## src/rtl/systolic_drain_deskew.sv

```systemverilog
// systolic_drain_deskew: realigns the skewed bottom-edge outputs of the PE
// array into whole rows and buffers them in a small row FIFO that drains
// downstream over a valid/ready handshake. The array cannot stall, so rows
// that find the FIFO full are dropped and flagged on a sticky overflow.
module systolic_drain_deskew #(
   parameter int unsigned WORD_SIZE = 16,
   parameter int unsigned COLS      = 4,
   parameter int unsigned DEPTH     = 4
) (
   input  logic                           clk,
   input  logic                           rst_n,
   input  logic [COLS*WORD_SIZE-1:0]      col_in,
   input  logic                           in_valid,
   input  logic                           flush,
   input  logic                           clear_ovf,
   output logic                           out_valid,
   input  logic                           out_ready,
   output logic [COLS*WORD_SIZE-1:0]      out_data,
   output logic [$clog2(DEPTH+1)-1:0]     fill,
   output logic                           overflow
);

   localparam int unsigned ROW_W  = COLS * WORD_SIZE;
   localparam int unsigned PTR_W  = $clog2(DEPTH);
   localparam int unsigned FILL_W = $clog2(DEPTH + 1);

   logic [ROW_W-1:0]  aligned_row;
   logic              aligned_valid;

   logic [ROW_W-1:0]  mem [DEPTH];
   logic [PTR_W-1:0]  wr_ptr;
   logic [PTR_W-1:0]  rd_ptr;
   logic [FILL_W-1:0] fill_nxt;
   logic              do_pop;
   logic              do_push;
   logic              do_drop;

   // Per-column delay lines: column j waits COLS-1-j cycles so every word of
   // a row lands on the aligned bus in the same cycle.
   for (genvar j = 0; j < COLS; j++) begin : g_col
      localparam int unsigned STAGES = COLS - 1 - j;

      if (STAGES == 0) begin : g_direct
         assign aligned_row[j*WORD_SIZE +: WORD_SIZE] = col_in[j*WORD_SIZE +: WORD_SIZE];
      end else begin : g_pipe
         logic [WORD_SIZE-1:0] sr [STAGES];

         // Shift the column word down its delay line.
         always_ff @(posedge clk or negedge rst_n) begin
            if (!rst_n) begin
               for (int k = 0; k < STAGES; k++) begin
                  sr[k] <= '0;
               end
            end else begin
               sr[0] <= col_in[j*WORD_SIZE +: WORD_SIZE];
               for (int k = 1; k < STAGES; k++) begin
                  sr[k] <= sr[k-1];
               end
            end
         end

         assign aligned_row[j*WORD_SIZE +: WORD_SIZE] = sr[STAGES-1];
      end
   end

   // The row marker follows column 0, so it needs the full COLS-1 stages.
   if (COLS == 1) begin : g_vld_direct
      assign aligned_valid = in_valid;
   end else begin : g_vld_pipe
      logic [COLS-2:0] vld_sr;

      // Shift the row marker; flush kills every row still in flight.
      always_ff @(posedge clk or negedge rst_n) begin
         if (!rst_n) begin
            vld_sr <= '0;
         end else if (flush) begin
            vld_sr <= '0;
         end else begin
            vld_sr[0] <= in_valid;
            for (int k = 1; k < COLS - 1; k++) begin
               vld_sr[k] <= vld_sr[k-1];
            end
         end
      end

      assign aligned_valid = vld_sr[COLS-2];
   end

   // Handshake decode: a full FIFO still accepts a row when the head leaves
   // on the same edge; flush overrides both directions.
   always_comb begin
      do_pop  = 1'b0;
      do_push = 1'b0;
      do_drop = 1'b0;
      if (!flush) begin
         do_pop  = out_valid & out_ready;
         do_push = aligned_valid & ((fill < FILL_W'(DEPTH)) | do_pop);
         do_drop = aligned_valid & ~do_push;
      end
   end

   // Next occupancy count.
   always_comb begin
      fill_nxt = fill;
      if (flush) begin
         fill_nxt = '0;
      end else if (do_push && !do_pop) begin
         fill_nxt = fill + FILL_W'(1);
      end else if (do_pop && !do_push) begin
         fill_nxt = fill - FILL_W'(1);
      end
   end

   // Occupancy, registered head-valid and wrapping pointers.
   always_ff @(posedge clk or negedge rst_n) begin
      if (!rst_n) begin
         fill      <= '0;
         out_valid <= 1'b0;
         wr_ptr    <= '0;
         rd_ptr    <= '0;
      end else begin
         fill      <= fill_nxt;
         out_valid <= (fill_nxt != '0);
         if (flush) begin
            wr_ptr <= '0;
            rd_ptr <= '0;
         end else begin
            if (do_push) begin
               wr_ptr <= wr_ptr + PTR_W'(1);
            end
            if (do_pop) begin
               rd_ptr <= rd_ptr + PTR_W'(1);
            end
         end
      end
   end

   // Row storage; only the tail slot is written.
   always_ff @(posedge clk or negedge rst_n) begin
      if (!rst_n) begin
         for (int i = 0; i < DEPTH; i++) begin
            mem[i] <= '0;
         end
      end else if (do_push) begin
         mem[wr_ptr] <= aligned_row;
      end
   end

   // Sticky drop flag; a drop on the same edge as a clear keeps it set.
   always_ff @(posedge clk or negedge rst_n) begin
      if (!rst_n) begin
         overflow <= 1'b0;
      end else if (do_drop) begin
         overflow <= 1'b1;
      end else if (clear_ovf) begin
         overflow <= 1'b0;
      end
   end

   assign out_data = mem[rd_ptr];

endmodule

```

## config.mk

```make
export PLATFORM = ihp-sg13g2
export DESIGN_NAME = systolic_drain_deskew
export DESIGN_NICKNAME = d
export VERILOG_FILES = /design/src/rtl/systolic_drain_deskew.sv
export SDC_FILE = /design/constraint.sdc
export NUM_CORES = 1
export LEC_CHECK = 0
export BUFFER_PORTS_ARGS = -buffer_cell sg13g2_buf_2
export CELL_PAD_IN_SITES_DETAIL_PLACEMENT = 2
export CELL_PAD_IN_SITES_GLOBAL_PLACEMENT = 2
export CORE_ASPECT_RATIO = 1.1
export CORE_MARGIN = 20
export CORE_UTILIZATION = 30
export CTS_CLUSTER_SIZE = 4
export DETAILED_ROUTE_END_ITERATION = 8
export PLACE_DENSITY_LB_ADDON = 0.15
export SLEW_MARGIN = 10
export SYNTH_ARGS = -nofsm -noshare
export SYNTH_HDL_FRONTEND = slang
export SYNTH_SLANG_ARGS = --single-unit
```

## constraint.sdc

```tcl
create_clock -name clk -period 3.1 [get_ports clk]
set_clock_uncertainty 0.2 [all_clocks]
set_input_delay 0.62 -clock clk [delete_from_list [all_inputs] [get_ports clk]]
set_output_delay 0.62 -clock clk [all_outputs]
set_load 0.05 [all_outputs]
```

==> results of run 1 <==
## logic make-up (layout without fill, tap and decap cells)
logic type / Yosys count / in the layout / share of synthesized area
AOI/OAI and AO/OA: 9 / 9 / 0.00337
xor gates and xnor gates: 5 / 5 / 0.00275
buffers and inverters: 56 / 425 / 0.0377
DFF: 364 / 364 / 0.676
muxes: 322 / 322 / 0.270
and+or+nand+nor: 27 / 27 / 0.0104
## layout make-up
cell class / count / area, um^2
fill: 5101 / 53000
clock buffer: 113 / 5130
sequential: 364 / 17800
inverter: 6 / 32.7
multi-input combinational: 363 / 7560
timing repair buffer: 306 / 2920
## worst max-delay path, stage by stage, from the launching register on
cell      delay (ns)
dfrbpq_1        0.31
buf_2           0.29
buf_1           0.30
mux4_1          0.32
buf_2           0.15
## flip-flops by register name, summed over array words and instances (netlist names)
register	count
aligned_row	32
wr_ptr	2
out_valid	1
g_col.g_pipe.sr	64
rd_ptr	2
g_vld_pipe.vld_sr	3
mem	256
fill	3
overflow	1
## how the worst min path moves through the flow
stage | from | end | slack, ns
after floorplan | g_col[0].g_pipe.sr[16] | aligned_row[0] | -0.02
after global placement | g_col[0].g_pipe.sr[23] | aligned_row[7] | -0.02
after detailed placement | g_col[1].g_pipe.sr[16] | aligned_row[16] | -0.01
after CTS | g_col[0].g_pipe.sr[29] | aligned_row[13] | 0.0006
after global routing | g_col[0].g_pipe.sr[16] | aligned_row[0] | 0.001
final | g_col[0].g_pipe.sr[30] | aligned_row[14] | -0.008
## through the flow
| stage | utilization | setup slack [ns] |
|---|---|---|
| after CTS | 0.387 | 0.481 |
| after floorplan | - | 1.23 |
| after detailed placement | 0.321 | 0.657 |
| final | 0.387 | 0.576 |
| after global routing | 0.387 | 0.427 |
| after global placement | 0.321 | 0.738 |
## cells in the final DEF (no fill, tap or decap), types with 2 or more instances in the layout
master	count
nor2_1	6
buf_1	107
inv_1	6
nand2_1	2
buf_4	7
o21ai_1	4
buf_2	154
mux4_1	64
dlygate4sd3_1	35
mux2_1	258
nor2b_1	4
buf_8	3
a21oi_1	3
and3_1	2
dfrbpq_1	364
and2_1	2
nor3_1	2
nand4_1	2
buf_16	113
xnor2_1	4
## power groups by stage
stage | clock (mW) | combinational, mW | sequential (mW)
floorplan | 0 | 0.948 | 6.89
global placement | 0 | 1.41 | 6.92
detailed placement | 0 | 1.41 | 6.93
CTS | 7.23 | 1.44 | 6.89
global route | 7.43 | 1.50 | 6.91
finish | 7.16 | 1.40 | 6.88
## layer usage
metal	wire length, um	vias to the layer above	GRT usage
Metal5	0	-	0
Metal4	1	0	0
Metal3	25400	2	0.108
Metal2	23400	3644	0.124
Metal1	-	4019	-
## repair_timing
item / in CTS / in global routing
endpoints found under the hold margin: 34 / 1
hold buffers: 34 / 1
resized for setup: 0 / 0
==> results.json, run 1 <==
{
  "switching_power_mw": 2.80,
  "syn_area_mm2": 0.0264,
  "antenna_found_initial": 0,
  "postRouteAntennaNets": 0,
  "synth_nets": 853,
  "yosysTopAreaCellShare": 0.676,
  "cp-endpoint": "out_data[62]",
  "avgSynthCellArea_um2": 33.7,
  "hold_path.class": "reg -> reg",
  "drive_gt1_frac": 0.243,
  "critPathKind": "reg -> out",
  "crit_arrival_ns": 1.70,
  "ir_worst_vdd_mv": 3.88,
  "switching_share": 0.181,
  "violations": "hold timing, fanout limit",
  "cp-end-kind": "output port",
  "grt_start_max_net_pins": 17,
  "power_density_mw_per_mm2": 462,
  "place.gp.congestion": 0.505,
  "cts_tree": "built",
  "synthCells": 783,
  "syn_to_final_growth_pct": 26.8,
  "drtIter0Drc": 198,
  "place_hpwl_um": 34400,
  "clkTransAtPathRegs_ns": 0.02,
  "insertion_delay_ns": 0.33,
  "max_slew_margin": 0.771,
  "p_leak_nw": 3600,
  "die_w_um": 323,
  "post-synth-top-count-cell": "dfrbpq_1",
  "synth_seq_area_share": 0.676,
  "cts_buffers": 108,
  "initial_core_util": 0.305,
  "whs_path_depth": 0,
  "drt-wirelength-per-cell_um": 42.4,
  "dp.cells": 1004,
  "numClockSinks": 364,
  "critPathRequiredTime_ns": 2.28,
  "die_h_um": 351,
  "maxSlewViolCount": 0,
  "start_kind": "register",
  "finalNonFillerCells": 1152,
  "seq_power_share": 0.446,
  "drv_fanout": 1,
  "drt-pass1-iter-count": 4,
  "ys_seq_elements": 364,
  "setup_viol": 0,
  "hold_slack_ns": -0.00756,
  "tap_cells": 0,
  "viasPerCell": 6.65,
  "cts-root-buf": "buf_16",
  "coreArea_mm2": 0.0864,
  "crit_fanout": 8,
  "die_area_mm2": 0.113,
  "yosysUniqueCellTypes": 29,
  "pwr-share-comb": 0.091,
  "timing.rr.start": "out_valid",
  "cts_buffer_depth": 3,
  "status": "finished, violations left",
  "grt_usage": 0.0576,
  "timing.rr.end": "mem[175]",
  "synth_area_leaders": "dfrbpq_1 68%, mux2_1 18%, mux4_1 9.2%, buf_8 1.8%, buf_16 1.0%",
  "placed_area_mm2": 0.0278,
  "tightest_slew_ns": 0.575,
  "fin_crit_ns": 2.52,
  "gr-total-overflow": 0,
  "drc": 0,
  "power_mw": 15.4,
  "period_share": 0.814,
  "vias": 7665,
  "diodes": 0,
  "max_cap_violations": 0,
  "grt_pass1_wl_um": 73600,
  "synthTopCellsByCount": "364 x dfrbpq_1, 258 x mux2_1, 64 x mux4_1",
  "yosys_most_used_dff": "dfrbpq_1",
  "grt_pass1_vias": 9140,
  "maxClockFrequency_mhz": 396,
  "rsz0062_at_grt": "no",
  "final_area_mm2": 0.0335,
  "port_buffers": 138,
  "yosysTopAreaCell": "dfrbpq_1",
  "hold_viol": 5,
  "fin_setup_tns_ns": 0,
  "cts_setup_buffers": 0,
  "ios": 139,
  "worstSetupStartpoint": "rd_ptr[0]",
  "internal_power_mw": 12.6,
  "r2r_slack_ns": 1.23,
  "cts.htree.levels": 4,
  "fin_nets": 1219,
  "p_clk_frac": 0.464,
  "synth_warnings": 1,
  "routed_wl_um": 48800,
  "r2r_cells": 6,
  "num_rows": 81
}
Note: power is estimated with default switching activity, not from simulation.
==> run 2, diff against run 1 <==
clock period = 2.05 ns   (was 3.1 ns; I/O delays follow)
==> results.json, run 2 (same netlist as run 1, synthesis figures left out) <==
{
  "grt_start_max_net_pins": 17,
  "seq_power_share": 0.444,
  "drc": 0,
  "vias": 7864,
  "port_buffers": 138,
  "grt_pass1_wl_um": 74900,
  "hold_viol": 4,
  "cts_setup_buffers": 0,
  "hold_slack_ns": -0.00567,
  "cts-root-buf": "buf_16",
  "max_cap_violations": 0,
  "layout_setup_ws_ns": 0.0933,
  "placed_area_mm2": 0.0281,
  "final_cell_mix": "364 x dfrbpq_1, 258 x mux2_1, 174 x buf_2",
  "coreArea_mm2": 0.0864,
  "drtIter0Drc": 191,
  "finalNonFillerCells": 1226,
  "maxSlewViolCount": 0,
  "internal_power_mw": 19.2,
  "fin_nets": 1293,
  "p_leak_nw": 3550,
  "tightest_slew_ns": 0.322,
  "fin_setup_tns_ns": 0,
  "antenna_found_initial": 0,
  "dp.cells": 1022,
  "cts_buffers": 108,
  "postRouteAntennaNets": 0,
  "status": "finished, violations left",
  "viasPerCell": 6.41,
  "power_mw": 23.4,
  "tap_cells": 0,
  "drive_gt1_frac": 0.262,
  "grt_usage": 0.0586,
  "period_share": 0.955,
  "max_slew_margin": 0.872,
  "switching_power_mw": 4.23,
  "p_clk_frac": 0.461,
  "drv_fanout": 1,
  "cts_buffer_depth": 3,
  "numClockSinks": 364,
  "power_density_mw_per_mm2": 673,
  "dp_slack_ns": 0.213,
  "rsz0062_at_grt": "yes",
  "start_kind": "register",
  "syn_to_final_growth_pct": 31.9,
  "drt-wirelength-per-cell_um": 41.0,
  "cp-end-kind": "output port",
  "die_w_um": 323,
  "crit_fanout": 8,
  "ios": 139,
  "die_area_mm2": 0.113,
  "place_hpwl_um": 35300,
  "mostFrequentLayoutCell": "dfrbpq_1",
  "ir_worst_vdd_mv": 9.79,
  "setup_viol": 0,
  "critPathRequiredTime_ns": 1.44,
  "num_rows": 81,
  "fillCellCount": 5024,
  "cts.htree.levels": 4,
  "switching_share": 0.181,
  "clkTransAtPathRegs_ns": 0.02,
  "fin_crit_ns": 1.96,
  "cts_tree": "built",
  "routed_wl_um": 50300,
  "largest_reg_flops": 256,
  "regMostFlops": "mem",
  "insertion_delay_ns": 0.33,
  "final_area_mm2": 0.0348,
  "finish.utilization": 0.403,
  "die_h_um": 351,
  "violations": "hold timing, fanout limit",
  "diodes": 0,
  "maxClockFrequency_mhz": 511,
  "drt-pass1-iter-count": 4,
  "pwr-share-comb": 0.094,
  "critPathKind": "reg -> out",
  "hold_path.class": "reg -> reg",
  "initial_core_util": 0.305,
  "grt_pass1_vias": 9527,
  "gr-total-overflow": 0,
  "place.gp.congestion": 0.506,
  "crit_arrival_ns": 1.35
}
==> run 2: worst max-delay path, cell delays in order (launching register included) <==
cell and delay, ns:
dfrbpq_1 0.20, buf_2 0.15, buf_4 0.20, mux4_1 0.31, buf_2 0.17
==> run 2: layout make-up <==
type | instances | area [um^2] | area share
multi-input combinational | 363 | 7560 | 0.217
inverter | 6 | 32.7 | 0.000939
sequential | 364 | 17800 | 0.513
clock buffer | 113 | 5130 | 0.147
timing repair buffer | 380 | 4240 | 0.122
==> run 2: power by group through the flow <==
stage | combinational (mW) | clock [mW] | sequential, mW
global route | 2.37 | 11.3 | 10.5
CTS | 2.27 | 10.9 | 10.4
finish | 2.21 | 10.8 | 10.4
floorplan | 1.43 | 0 | 10.4
global placement | 2.15 | 0 | 10.5
detailed placement | 2.15 | 0 | 10.5
==> run 2: layer usage <==
layer | track usage | vias to the layer above | routed length, um
Metal4 | 0 | 0 | 24
Metal3 | 0.107 | 8 | 25600
Metal5 | 0 | - | 0
Metal2 | 0.129 | 3686 | 24700
Metal1 | - | 4170 | -
==> run 2: path summary, 6_finish.rpt <==
check / slack (ns) / end / cells after the start / startpoint
setup / recovery: 0.09 / out_data[16] / 4 / rd_ptr[0]
hold / removal: -0.006 / g_col[0].g_pipe.sr[30] / 0 / g_col[0].g_pipe.sr[46]
setup reg to reg: 0.50 / mem[96] / 6 / fill[2]
hold reg to reg: -0.006 / g_col[0].g_pipe.sr[30] / 0 / g_col[0].g_pipe.sr[46]
max in group asynchronous: 0.90 / mem[77] / 4 / rst_n
min in group asynchronous: 0.33 / g_col[1].g_pipe.sr[18] / 2 / rst_n
==> run 2: repair_timing <==
| item | CTS | global route |
|---|---|---|
| endpoints found under the setup margin | 42 | 24 |
| resized for setup | 10 | 10 |
| endpoints found under the hold margin | 91 | 0 |
| hold buffers | 91 | 0 |
==> run 3, diff against run 2 <==
PLACE_DENSITY_LB_ADDON = 0.2   (was 0.15)
==> results.json, run 3 (same netlist as run 1, synthesis figures left out) <==
{
  "drv_fanout": 1,
  "cts-root-buf": "buf_16",
  "die_area_mm2": 0.113,
  "drt-wirelength-per-cell_um": 40.6,
  "die_h_um": 351,
  "tightest_slew_ns": 0.394,
  "cts_buffers": 108,
  "hold_slack_ns": -0.00521,
  "switching_share": 0.181,
  "period_share": 0.938,
  "port_buffers": 138,
  "grt_start_max_net_pins": 17,
  "cts_setup_buffers": 0,
  "grt_pass1_vias": 9725,
  "critPathRequiredTime_ns": 2.06,
  "regMostFlops": "mem",
  "postRouteAntennaNets": 0,
  "syn_to_final_growth_pct": 31.7,
  "grt_usage": 0.0594,
  "hold_viol": 6,
  "final_cell_mix": "364 x dfrbpq_1, 258 x mux2_1, 172 x buf_2",
  "max_slew_margin": 0.843,
  "initial_core_util": 0.305,
  "drive_gt1_frac": 0.260,
  "drc": 0,
  "start_kind": "primary input",
  "fin_setup_tns_ns": 0,
  "p_clk_frac": 0.461,
  "coreArea_mm2": 0.0864,
  "ios": 139,
  "antenna_found_initial": 0,
  "seq_power_share": 0.444,
  "cp_slowest_cell": "dlygate4sd3_1",
  "numClockSinks": 364,
  "mostFrequentLayoutCell": "dfrbpq_1",
  "diodes": 0,
  "viasPerCell": 6.51,
  "violations": "hold timing, fanout limit",
  "drtIter0Drc": 173,
  "setup_viol": 0,
  "largest_reg_flops": 256,
  "wl_metal2_um": 24200,
  "cts.htree.levels": 4,
  "pwr-share-comb": 0.094,
  "critPathKind": "in -> reg",
  "cts_buffer_depth": 3,
  "die_w_um": 323,
  "p_leak_nw": 3550,
  "rsz0062_at_grt": "no",
  "internal_power_mw": 19.2,
  "maxClockFrequency_mhz": 520,
  "crit_fanout": 7,
  "gr-total-overflow": 0,
  "crit_arrival_ns": 1.93,
  "cts_tree": "built",
  "crit_chain": "dlygate4sd3_1 -> buf_2 -> inv_1 -> nand4_1 -> buf_4 -> buf_1 -> mux2_1",
  "status": "finished, violations left",
  "dp_slack_ns": 0.0343,
  "hold_path.class": "reg -> reg",
  "metal3_wirelength_um": 25400,
  "switching_power_mw": 4.24,
  "max_cap_violations": 0,
  "layout_setup_ws_ns": 0.127,
  "insertion_delay_ns": 0.33,
  "power_density_mw_per_mm2": 675,
  "tap_cells": 0,
  "place.gp.congestion": 0.516,
  "place_hpwl_um": 34900,
  "multi_input_area_mm2": 0.00756,
  "ir_worst_vdd_mv": 6.91,
  "vias": 7975,
  "grt_pass1_wl_um": 75800,
  "fin_crit_ns": 1.92,
  "maxSlewViolCount": 0,
  "metal4WireLength_um": 114,
  "routed_wl_um": 49700,
  "cp-end-kind": "register",
  "fillCellCount": 5063,
  "seq_area_mm2": 0.0178,
  "fin_nets": 1292,
  "cpPeakStageDelay_ns": 0.36,
  "clkTransAtPathRegs_ns": 0.02,
  "num_rows": 81,
  "drt-pass1-iter-count": 4
}
## run 3: cell count changes in the layout (fill, tap and decap cells not counted)
cell,before,now
buf_4,18,16
buf_8,13,14
buf_1,84,91
dlygate4sd3_1,91,86
buf_2,174,172
## run 3: power groups by stage
stage	registers [mW]	clock network (mW)	logic, mW
2_1_floorplan	10.4	0	1.43
3_3_place_gp	10.5	0	2.15
3_5_place_dp	10.5	0	2.15
4_1_cts	10.4	10.9	2.26
5_1_grt	10.5	11.3	2.37
6_report	10.4	10.8	2.21
## run 3: stage by stage
step / instances / utilization / instance area (um^2) / hold slack [ns] / power (mW)
5_1_grt: 1225 / 0.402 / 34700 / 0.00467 / 24.1
3_5_place_dp: 1026 / 0.326 / 28100 / -0.0147 / 12.6
6_report: 1225 / 0.402 / 34700 / -0.00521 / 23.4
2_1_floorplan: 783 / - / 26400 / -0.0164 / 11.9
3_3_place_gp: 1026 / 0.326 / 28100 / -0.0160 / 12.6
4_1_cts: 1221 / 0.401 / 34600 / 0.000165 / 23.6
## run 3: cell type report
cell class / count / share of cell area
Timing Repair Buffer: 379 / 0.121
Inverter: 6 / 0.000940
Clock buffer: 113 / 0.148
Sequential cell: 364 / 0.513
Multi-Input combinational cell: 363 / 0.218
## run 3: final timing paths
kind | start | to | slack (ns) | depth (start not counted)
max | flush | mem[191] | 0.13 | 7
min | g_col[0].g_pipe.sr[32] | g_col[0].g_pipe.sr[16] | -0.005 | 0
max reg2reg | out_valid | mem[191] | 0.28 | 6
min reg2reg | g_col[0].g_pipe.sr[32] | g_col[0].g_pipe.sr[16] | -0.005 | 0
max in group asynchronous | rst_n | mem[71] | 0.91 | 4
min in group asynchronous | rst_n | mem[244] | 0.17 | 1
## run 3: worst max-delay path: cells and delay by family
kind                   cells  cell delay [ns]
buffers and inverters      5             0.99
AND/OR/NAND/NOR            1             0.35
multiplexers               1             0.18
## run 3: what timing repair did
action,4_1_cts,5_1_grt
endpoints found under the hold margin,82,5
hold buffers,82,4
gates resized for setup,2,14
setup endpoints to repair,2,41
## run 3: metal layers
layer / share of wire / GRT usage
Metal2: 0.49 / 0.130
Metal5: 0 / 0
Metal4: 0.0023 / 0
Metal3: 0.51 / 0.109
